File: src/rtl/serial_adder.sv
// serial_adder: bit-serial, LSB-first adder. One bit of each operand is
// accepted per valid beat, the running sum bit is emitted one cycle later,
// and after WIDTH accepted beats the full sum word and final carry are
// presented with a one-cycle word_valid pulse.
// Optional build macro SERIAL_ADDER_SUB_EN adds a 'sub' port; with sub=1
// latched on the first beat, B is inverted and the initial carry is 1, so
// the block computes A-B modulo 2^WIDTH (carry_out=1 means no borrow).
module serial_adder #(
   parameter int WIDTH = 8
) (
   input  logic             clk,
   input  logic             rst_n,
   input  logic             in_valid,
   input  logic             in_first,
   input  logic             a_bit,
   input  logic             b_bit,
`ifdef SERIAL_ADDER_SUB_EN
   input  logic             sub,
`endif
   output logic             sum_bit,
   output logic             sum_bit_valid,
   output logic [WIDTH-1:0] sum_word,
   output logic             carry_out,
   output logic             word_valid,
   output logic             busy
);

   localparam int CW = $clog2(WIDTH + 1);

   localparam logic [0:0]    ST_IDLE  = 1'b0;
   localparam logic [0:0]    ST_ACCUM = 1'b1;
   localparam logic [CW-1:0] LAST_C   = CW'(WIDTH);

   // Full-adder carry: majority of the three inputs.
   function automatic logic maj3(input logic x, input logic y, input logic z);
      return (x & y) | (x & z) | (y & z);
   endfunction

   logic [0:0]       state_r;
   logic [CW-1:0]    count_r;
   logic             carry_r;
   logic [WIDTH-1:0] word_r;
`ifdef SERIAL_ADDER_SUB_EN
   logic             sub_r;
`endif

   logic             start_s;
   logic             cont_s;
   logic             take_s;
   logic             sub_s;
   logic             b_eff_s;
   logic             c_in_s;
   logic             s_s;
   logic             c_out_s;
   logic [CW-1:0]    pos_s;
   logic [CW-1:0]    count_next_s;
   logic             done_s;
   logic [WIDTH-1:0] word_base_s;
   logic [WIDTH-1:0] word_next_s;

   // Beat acceptance, one full-adder step and the next partial-word value.
   always_comb begin
      start_s = in_valid & in_first;
      cont_s  = in_valid & ~in_first & (state_r == ST_ACCUM);
      take_s  = start_s | cont_s;
`ifdef SERIAL_ADDER_SUB_EN
      if (start_s) begin
         sub_s = sub;
      end else begin
         sub_s = sub_r;
      end
`else
      sub_s = 1'b0;
`endif
      b_eff_s = b_bit ^ sub_s;
      // A first beat (also a restart) starts from c0 and a cleared word.
      if (start_s) begin
         c_in_s      = sub_s;
         pos_s       = {CW{1'b0}};
         word_base_s = {WIDTH{1'b0}};
      end else begin
         c_in_s      = carry_r;
         pos_s       = count_r;
         word_base_s = word_r;
      end
      s_s          = a_bit ^ b_eff_s ^ c_in_s;
      c_out_s      = maj3(a_bit, b_eff_s, c_in_s);
      count_next_s = pos_s + CW'(1);
      done_s       = take_s & (count_next_s == LAST_C);
      word_next_s  = word_base_s;
      for (int i = 0; i < WIDTH; i++) begin
         if (pos_s == CW'(i)) begin
            word_next_s[i] = s_s;
         end else begin
            word_next_s[i] = word_base_s[i];
         end
      end
   end

   // Word-accumulation state: FSM, bit count, carry chain and partial sum.
   always_ff @(posedge clk or negedge rst_n) begin
      if (!rst_n) begin
         state_r <= ST_IDLE;
         count_r <= {CW{1'b0}};
         carry_r <= 1'b0;
         word_r  <= {WIDTH{1'b0}};
`ifdef SERIAL_ADDER_SUB_EN
         sub_r   <= 1'b0;
`endif
      end else if (take_s) begin
         word_r <= word_next_s;
`ifdef SERIAL_ADDER_SUB_EN
         sub_r  <= sub_s;
`endif
         if (done_s) begin
            state_r <= ST_IDLE;
            count_r <= {CW{1'b0}};
            carry_r <= 1'b0;
         end else begin
            state_r <= ST_ACCUM;
            count_r <= count_next_s;
            carry_r <= c_out_s;
         end
      end
   end

   // Registered outputs: per-beat sum bit and completed-word capture.
   always_ff @(posedge clk or negedge rst_n) begin
      if (!rst_n) begin
         sum_bit       <= 1'b0;
         sum_bit_valid <= 1'b0;
         sum_word      <= {WIDTH{1'b0}};
         carry_out     <= 1'b0;
         word_valid    <= 1'b0;
      end else begin
         sum_bit_valid <= take_s;
         word_valid    <= done_s;
         if (take_s) begin
            sum_bit <= s_s;
         end
         if (done_s) begin
            sum_word  <= word_next_s;
            carry_out <= c_out_s;
         end
      end
   end

   assign busy = (state_r == ST_ACCUM);

endmodule

File: config.mk
export PLATFORM = asap7
export DESIGN_NAME = serial_adder
export DESIGN_NICKNAME = d
export VERILOG_FILES = /design/src/rtl/serial_adder.sv
export SDC_FILE = /design/constraint.sdc
export NUM_CORES = 1
export LEC_CHECK = 0
export ABC_CLOCK_PERIOD_IN_PS = 735
export BUFFER_PORTS_ARGS = -buffer_cell BUFx2_ASAP7_75t_R
export CAP_MARGIN = 10
export CORE_MARGIN = 2.5
export CORE_UTILIZATION = 60
export CORNER = TC
export DETAILED_ROUTE_END_ITERATION = 6
export GPL_TIMING_DRIVEN = 0
export PLACE_DENSITY_LB_ADDON = 0.3
export SLEW_MARGIN = 5
export SYNTH_ARGS = -nofsm -noshare
export SYNTH_HDL_FRONTEND = slang
export SYNTH_SLANG_ARGS = --single-unit
File: constraint.sdc
# times in ps, capacitances in fF
create_clock -name clk -period 735 [get_ports clk]
set_clock_uncertainty 15 [all_clocks]
set_input_delay 0 -clock clk [delete_from_list [all_inputs] [get_ports clk]]
set_output_delay 0 -clock clk [all_outputs]
set_load 5 [all_outputs]
==> Yosys cells after proc, flatten, opt, wreduce, memory -nomap -nowiden <==
Index checks and enable logic that the tools add are counted.
{ "word_totals": {"in_bits": 6, "elab_cells": 46, "ff_bits": 26, "output_inout_bits": 13} }
{ "op_classes": {"n_reduce_logical": 1, "bitwise_logic": 13, "muxes": 14, "eq_ne": 8, "add_sub_neg": 1} }
{ "ops": {"columns": ["cell", "n"], "rows": [
  ["4-bit by 3-bit equality test with 1-bit output, second input constant", 4],
  ["1-bit 2-to-1 mux", 11],
  ["4-bit by 2-bit equality test with 1-bit output, second input constant", 2],
  ["4-bit 2-to-1 mux", 2],
  ["8-bit 2-to-1 mux", 1],
  ["1-bit AND", 7],
  ["4-bit by 1-bit adder with 4-bit output, second input constant", 1],
  ["4-bit by 1-bit equality test with 1-bit output, second input constant", 1],
  ["4-bit equality test, second input constant", 1],
  ["4-bit logical NOT", 1],
  ["1-bit OR", 3],
  ["1-bit bitwise XOR", 2],
  ["1-bit inverter", 1]
]} }

==> Logic depth before layout (Yosys ltp) <==
Gate-level depths: netlist of run 1.
{ "depth": {"word_depth": 6, "mapped_depth": 7, "ltp_nobuf": 6} }

==> Least setup slack after synthesis of run 1 <==
Ideal clock, no wire load.
{ "synth_path": {"path_type": "register -> register", "start": "reg carry_r", "end": "reg word_r[3]", "required_time_ps": 701.0, "synth_period_minus_slack_ps": 285.5, "stages_incl_launch_ff": 6, "setup_time_ps": 19.0, "arrival_time_ps": 251.5, "slack_ps": 449.5, "n_path_buf": 0, "path_cell_list": "DFFASRHQNx1 -> AO21x1 -> FAx1 -> OA211x2 -> AND5x1 -> AO21x1"} }
{ "synth_via": {"elab_chain_len": 3} }
{ "synth_rtl": {"columns": ["element", "line_no", "text"], "rows": [
  ["start, declared", "41", "logic carry_r;"],
  ["start signal, assigned", "122", "carry_r <= c_out_s;"],
  ["1-bit 2-to-1 mux", "77", "if (start_s) begin"],
  ["1-bit bitwise XOR", "86", "s_s = a_bit ^ b_eff_s ^ c_in_s;"],
  ["net s_s", "53", "logic s_s;"],
  ["1-bit 2-to-1 mux", "92", "if (pos_s == CW'(i)) begin"],
  ["end signal, assigned", "106", "word_r <= {WIDTH{1'b0}};"],
  ["end signal, assigned", "111", "word_r <= word_next_s;"],
  ["end, declared", "42", "logic [WIDTH-1:0] word_r;"]
]} }
The timed path passes the listed nets, and every way through them passes these cells.
A chain may end at the register's enable or synchronous reset.

==> Worst setup path in the final report of run 1 <==
Ends and elaborated chain as after synthesis.

==> metrics, run 1 <==
clock network fraction of total power 0.096; worst ir drop on vdd 4.96 mV; worst slew pin tran 110 ps; M3 wire length 219 um; M2 WL 135 um; Worst-path clk slew 41 ps; first-pass GRT wire length 667 um; Die H 10.9 um; Reg power frac 0.376; drc violations 0; Crit Path Category flop to flop; Final ANT Viol Nets 0; Buffers on Ports 17; CTS tree built; internal power 0.102 mW; flops & latches, synth 25; synth unique cells 33; yosys warns 1; post-layout minimum cycle time 330 ps; post-synthesis average cell area 0.147 um2; post-synth top area share 0.459; worst hold path type input pin to flop; antenna diode count 0; combinational share of power 0.527; most common cell after layout, fill and taps aside BUFx2; P_sw 0.0766 mW; setup TNS 0 ps; Max Fclk 3030 MHz; maxcap violations 0; RSZ-0062 raised after global routing false; CTS Hold Bufs 12; HP Start in_valid; Cells after Synth 141; via count 1599; most frequent cells in the layout BUFx2, DFFASRHQNx1, TIEHIx1, INVx1, AO21x1; Reg2Reg Depth 5; share of cells above drive strength 1 0.308; IO Pins 19; setup bufs post-CTS 0; CP peak stage delay 81 ps; LEAKAGE 17.0 nW; Final setup viols 0; CP max FO 5; Tot Pwr 0.179 mW; CTS Buffer Depth 2; register area share after synthesis 0.459; Area Overhead vs Synth 22.4%; GR Overflow Total 0; Final Max Tran Viols 0; worst hold stages 5; final wirelength 418 um; reg-to-reg slack, setup 405 ps; worst path required time 771 ps; DR iter-0 viols 30; final setup margin 405 ps; Startpoint Class flop; vias in the first global route 1365; CTS Root Cell BUFx2; Synth area leaders DFFASRHQNx1, OAI21x1, AO21x1; PD cells 7070 mW/mm2; Worst path slowest cell FAx1; H-tree depth 1; Die Wd 10.9 um; Num CTS Buffers 3; Tcrit/Tclk final 0.449; HPWL after DPL 304 um; GRT Overall Usage 0.0418; post-cts sizing count 0; CP endpoint kind flop; WP buf/inv 0; final hold vios 0; M4 wire len 46 um; largest net degree at the start of global routing 26; crit-path leading delay family compound AO/OA/AOI/OAI gates; Worst-Skew Late Latency 50 ps; CP Cell Sequence AO21x1 -> FAx1 -> OA211x2 -> AND5x1 -> AO21x1; Initial Utilization 0.662; cell taking the most area after synthesis DFFASRHQNx1; Core Rows 20; drt via density 6.72; GPL Wtd Cong 0.498; Net Sw Frac 0.429; most used cell along the critical path AO21x1; outcome finished clean; pre-CTS setup slack 411 ps; Final #Nets 206; CP Data Arrival Time 366 ps; worst rel slew slack 0.656; wire per inst 1.76 um; die area 118 um2; core area 31.2 um2; Synth Cell Area 20.7 um2; FF-to-FF Start carry_r; Clock Sink Count 25; worst min-delay path endpoint sum_bit; drt pass-1 iters 3; Critical R2R Capture word_r[3]
==> stage by stage <==
step                hold WS [ps]  std cells  cell area, um2  utilization
global route                2.04        238            25.3        0.810
detailed placement          6.13        222            24.1        0.773
floorplan                  -36.2        165            21.7            -
finish                      4.30        238            25.3        0.810
CTS                         1.88        238            25.3        0.810
global placement            5.24        222            24.1        0.773
==> worst min-delay path: stages <==
cell and delay (ps):
BUFx2 13, BUFx2 18, BUFx6f 19, OAI21x1 15, AO21x1 24
==> Yosys cell counts (all sizes together) <==
library cell / instances
AND2: 1
AND3: 6
AND4: 7
AND5: 1
AO21: 12
AO22: 1
AO32: 1
AOI21: 4
BUF: 9
DFFASRHQN: 25
FA: 1
INV: 24
NAND2: 8
NAND3: 1
NOR2: 4
OA21: 8
OA211: 1
OA31: 1
OAI21: 11
OAI22: 2
OR2: 1
OR3: 6
OR4: 2
OR5: 3
TIEHI: 1
==> flip-flops by register name, summed over array words and instances, names as in the netlist <==
signal / flops
carry_r: 1
word_valid: 1
sum_word: 8
carry_out: 1
sum_bit_valid: 1
busy: 1
sum_bit: 1
word_r: 7
count_r: 4
==> power groups by stage <==
stage	Combinational, mW	Clock [mW]	Sequential, mW
after detailed placement	0.0923	0	0.0687
after CTS	0.0942	0.0172	0.0672
final	0.0943	0.0172	0.0673
after floorplan	0.0752	0	0.0673
after global routing	0.0979	0.0186	0.0682
after global placement	0.0910	0	0.0682
==> kinds of logic after synthesis <==
logic type	after synthesis	synth area share
AO/OA/AOI/OAI	41	0.217
AND/OR/NAND/NOR	40	0.197
buffers and inverters	33	0.115
flip-flops	25	0.459
adder cells (fa/ha/maj)	1	0.00988
other	1	0.00212
==> per-layer routing <==
metal	vias up	track usage	share of wire
M2	885	0.0858	0.32
M1	566	-	-
M5	0	0.0149	0.038
M6	0	0	0
M7	-	0	0
M4	19	0.0136	0.11
M3	129	0.0877	0.52
==> worst max path at each step <==
stage                     startpoint        end  slack (ps)  cells after the start
after floorplan              carry_r  word_r[3]         450                      5
after global placement       carry_r  word_r[3]         419                      5
after detailed placement     carry_r  word_r[3]         411                      5
after CTS                    carry_r  word_r[3]         408                      5
after global routing         carry_r  word_r[3]         400                      5
final                        carry_r  word_r[3]         405                      5
==> layout make-up <==
| cell class | instances | area [um2] |
|---|---|---|
| buffer | 9 | 1.28 |
| clock buffer | 4 | 0.292 |
| multi-input combinational | 82 | 8.76 |
| fill | 144 | 5.92 |
| timing repair buffer | 29 | 2.11 |
| inverter | 24 | 1.09 |
| tie | 25 | 1.09 |
| tap | 40 | 1.17 |
| sequential | 25 | 9.48 |
Note: power is estimated with default switching activity, not from simulation.
==> run 2: changes to the inputs <==
ABC_CLOCK_PERIOD_IN_PS = 350   (was 735)
CORE_UTILIZATION = 58   (was 60)
clock period = 350 ps   (was 735 ps; I/O delays follow)
==> metrics, run 2 (synthesis gave the netlist of run 1 again) <==
largest net degree at the start of global routing 26; H-tree depth 1; Final #Nets 206; setup bufs post-CTS 0; Clock Sink Count 25; core area 33.4 um2; die area 120 um2; HPWL after DPL 311 um; drt via density 6.25; most common cell after layout, fill and taps aside BUFx2; CP Data Arrival Time 363 ps; via count 1499; M2 WL 150 um; Cells after DPL 224; Startpoint Class flop; IO Pins 19; Area Overhead vs Synth 23.3%; Initial Utilization 0.619; final hold vios 0; GPL Wtd Cong 0.474; GRT Overall Usage 0.0425; CTS Hold Bufs 12; RSZ-0062 raised after global routing false; share of cells above drive strength 1 0.308; M4 wire len 30 um; maxcap violations 0; worst hold path type input pin to flop; worst rel slew slack 0.661; DR iter-0 viols 15; Die Wd 11.0 um; worst slew pin tran 108 ps; vias in the first global route 1435; antenna diode count 0; CP endpoint kind flop; Final ANT Viol Nets 0; worst path required time 388 ps; first-pass GRT wire length 688 um; worst ir drop on vdd 10.7 mV; LEAKAGE 17.2 nW; Layout Cells excl Fill 240; final wirelength 415 um; Num CTS Buffers 3; most frequent cells in the layout BUFx2, DFFASRHQNx1, TIEHIx1, INVx1, AO21x1; CTS tree built; wire per inst 1.73 um; Worst-Skew Late Latency 51 ps; Regs by FF count sum_word: 8 flops, word_r: 7 flops, count_r: 4 flops; most flop-heavy register sum_word; M3 wire length 221 um; drc violations 0; Die H 11.0 um; Core Rows 21; setup TNS 0 ps; Final setup viols 0; Worst-path clk slew 42 ps; CTS Buffer Depth 2; Tcrit/Tclk final 0.929; CP max FO 5; max FFs per register 8; CTS Root Cell BUFx2; outcome finished clean; Crit Path Category flop to flop; drt pass-1 iters 4; GR Overflow Total 0; PD cells 15100 mW/mm2; Buffers on Ports 17; Max Fclk 3070 MHz; post-cts sizing count 0; post-layout minimum cycle time 325 ps; Final Max Tran Viols 0
==> run 2: changes by cell type in the layout (fill, tap and decap cells not counted) <==
cell / delta
BUFx10: +1
BUFx2: -1
==> run 2: cell type report <==
class,instances,area [um2]
Clock buffer,4,0.423
Sequential cell,25,9.48
Tap cell,42,1.22
Tie cell,25,1.09
Timing Repair Buffer,29,2.11
Multi-Input combinational cell,82,8.76
Buffer,9,1.28
Fill cell,176,7.90
Inverter,24,1.09
==> run 2: critical path: stages (launching register included) <==
cell	delay, ps
DFFASRHQNx1	72
AO21x1	31
FAx1	80
OA211x2	74
AND5x1	31
AO21x1	22
==> run 2: report_power, final <==
group / switching (mW) / internal (mW) / leakage (nW)
Clock: 0.0255 / 0.0209 / 0.512
Sequential: 0.0217 / 0.119 / 4.26
Combinational: 0.114 / 0.0834 / 12.4
Total: 0.161 / 0.224 / 17.2
==> run 2: path summary, 6_finish.rpt <==
kind / cells past startpoint / end / from / slack [ps]
worst max-delay path: 5 / word_r[3] / carry_r / 25
worst min-delay path: 5 / carry_out / b_bit / 6
worst max register to register: 5 / word_r[3] / carry_r / 25
worst min register to register: 1 / word_r[5] / word_r[5] / 38
max in group asynchronous: 5 / busy / rst_n / 283
min in group asynchronous: 5 / sum_word[2] / rst_n / 7
==> run 2: through the flow <==
stage	power [mW]	hold slack [ps]	setup WS (ps)	util	instance area, um2
4_1_cts	0.386	4.56	28.2	0.763	25.5
3_5_place_dp	0.338	5.89	36.7	0.724	24.2
3_3_place_gp	0.334	5.51	35.3	0.724	24.2
2_1_floorplan	0.299	-36.2	64.5	-	21.7
5_1_grt	0.399	5.05	18.3	0.763	25.5
6_report	0.385	5.97	24.7	0.763	25.5
==> run 2: per-layer routing <==
metal / up-vias / GRT usage / part of all wire
M4: 15 / 0.0112 / 0.072
M3: 81 / 0.0918 / 0.53
M2: 837 / 0.0887 / 0.36
M5: 0 / 0.0124 / 0.029
M6: 0 / 0 / 0
M7: - / 0 / 0
M1: 566 / - / -
==> run 3: changes to the inputs <==
CORE_UTILIZATION = 40   (was 58)
==> metrics, run 3 (synthesis gave the netlist of run 1 again) <==
Layout Cells excl Fill 250; GPL Wtd Cong 0.504; combinational share of power 0.521; most flop-heavy register sum_word; Area Overhead vs Synth 24.7%; largest net degree at the start of global routing 26; die area 148 um2; LEAKAGE 17.2 nW; Cells after DPL 232; Core Rows 25; worst ir drop on vdd 2.67 mV; multi-input logic area 8.76 um2; Reg2Reg Depth 5; Max Fclk 3090 MHz; drc violations 0; RSZ-0062 raised after global routing false; Worst-path clk slew 48 ps; GRT busiest layer M2; final core occ 0.535; DR iter-0 viols 43; Final #Nets 208; Die H 12.2 um; outcome finished clean; Crit Path Category flop to flop; post-cts sizing count 0; worst hold path type input pin to asynchronous set/reset pin; Die Wd 12.2 um; Clock Sink Count 25; clock network fraction of total power 0.105; Final setup viols 0; share of cells above drive strength 1 0.315; final wirelength 390 um; internal power 0.214 mW; GRT Overall Usage 0.0335; maxcap violations 0; worst path required time 391 ps; CP max FO 5; CTS Root Cell BUFx2; IO Pins 19; Filler cells 234; core area 48.1 um2; pre-CTS setup slack 32.2 ps; final hold vios 0; Num CTS Buffers 3; antenna diode count 0; worst rel slew slack 0.667; M4 GRT Util 0.0101; P_sw 0.162 mW; most common cell after layout, fill and taps aside BUFx2; FF-to-FF Start carry_r; CP Data Arrival Time 364 ps; Buffers on Ports 17; CTS Hold Bufs 14; Reg power frac 0.374; final setup margin 26.9 ps; Regs by FF count sum_word: 8 flops, word_r: 7 flops, count_r: 4 flops; reg-to-reg slack, setup 27 ps; Worst path slowest cell FAx1; PD cells 14600 mW/mm2; most used cell along the critical path AO21x1; Final Max Tran Viols 0; wire per inst 1.56 um; CP Cell Sequence AO21x1 -> FAx1 -> OA211x2 -> AND5x1 -> AO21x1; Setup crit start carry_r; max FFs per register 8; most frequent cells in the layout BUFx2, DFFASRHQNx1, TIEHIx1, INVx1, AO21x1; M3 Resource Use GR 0.0657; HPWL after DPL 300 um; setup TNS 0 ps; via count 1478; capture point of the worst path word_r[3]; CTS Buffer Depth 2; Net Sw Frac 0.431; drt via density 5.91; FF+latch area 9.48 um2; H-tree depth 1; Worst-Skew Late Latency 53 ps; worst slew pin tran 107 ps; Tcrit/Tclk final 0.923; post-layout minimum cycle time 323 ps; Initial Utilization 0.429; drt pass-1 iters 3; Critical R2R Capture word_r[3]; vias in the first global route 1375; CP endpoint kind flop; CTS tree built; Area after DPL 24.4 um2; CP peak stage delay 79 ps; setup bufs post-CTS 0; first-pass GRT wire length 666 um; GR Overflow Total 0; Final ANT Viol Nets 0; design area 25.8 um2; Startpoint Class flop; M2 Track Usage GR 0.0765
==> run 3: cell count changes in the layout (fill, tap and decap cells not counted) <==
| cell | previous run | this run |
|---|---|---|
| INVx6 | 0 | 1 |
| BUFx2 | 34 | 36 |
| BUFx10 | 1 | 0 |
==> run 3: layout make-up <==
| class | count | share of cell area |
|---|---|---|
| clock inverters | 1 | 0.00453 |
| repair buffers | 31 | 0.0877 |
| plain buffers | 9 | 0.0498 |
| flip-flops and latches | 25 | 0.368 |
| multi-input cells | 82 | 0.340 |
| inverters | 24 | 0.0424 |
| well taps | 50 | 0.0566 |
| clock buffers | 3 | 0.00849 |
| tie cells | 25 | 0.0424 |
==> run 3: stage by stage <==
| stage | hold WS [ps] | power, mW |
|---|---|---|
| after CTS | 1.17 | 0.379 |
| after global placement | 6.33 | 0.336 |
| after floorplan | -36.2 | 0.299 |
| after global routing | 2.76 | 0.393 |
| final | 1.11 | 0.375 |
| after detailed placement | 7.10 | 0.338 |
==> run 3: power by group through the flow <==
stage          logic (mW)  registers (mW)  clock network (mW)
6_report            0.196           0.140              0.0396
5_1_grt             0.207           0.143              0.0432
4_1_cts             0.197           0.141              0.0407
3_5_place_dp        0.194           0.144                   0
3_3_place_gp        0.192           0.143                   0
2_1_floorplan       0.158           0.141                   0
==> run 3: layer usage <==
layer  vias to the layer above  routed length (um)
M1                         570                   -
M6                           0                   0
M7                           -                   0
M3                          73                 189
M2                         822                 155
M5                           0                  10
M4                          13                  34
==> run 3: worst min path at each step <==
stage,start,to,cells after the start
final,rst_n,sum_word[5],5
after global routing,a_bit,carry_r,6
after CTS,a_bit,carry_r,6
after detailed placement,rst_n,word_valid,1
after global placement,rst_n,word_valid,1
after floorplan,rst_n,busy,0
==> run 3: worst max-delay path, delay by kind of cell, from the launching register on <==
family,cells,cell delay (ps)
and+or+nand+nor,1,31
AOI/OAI and AO/OA,3,127
DFF,1,74
adders and majority gates,1,79
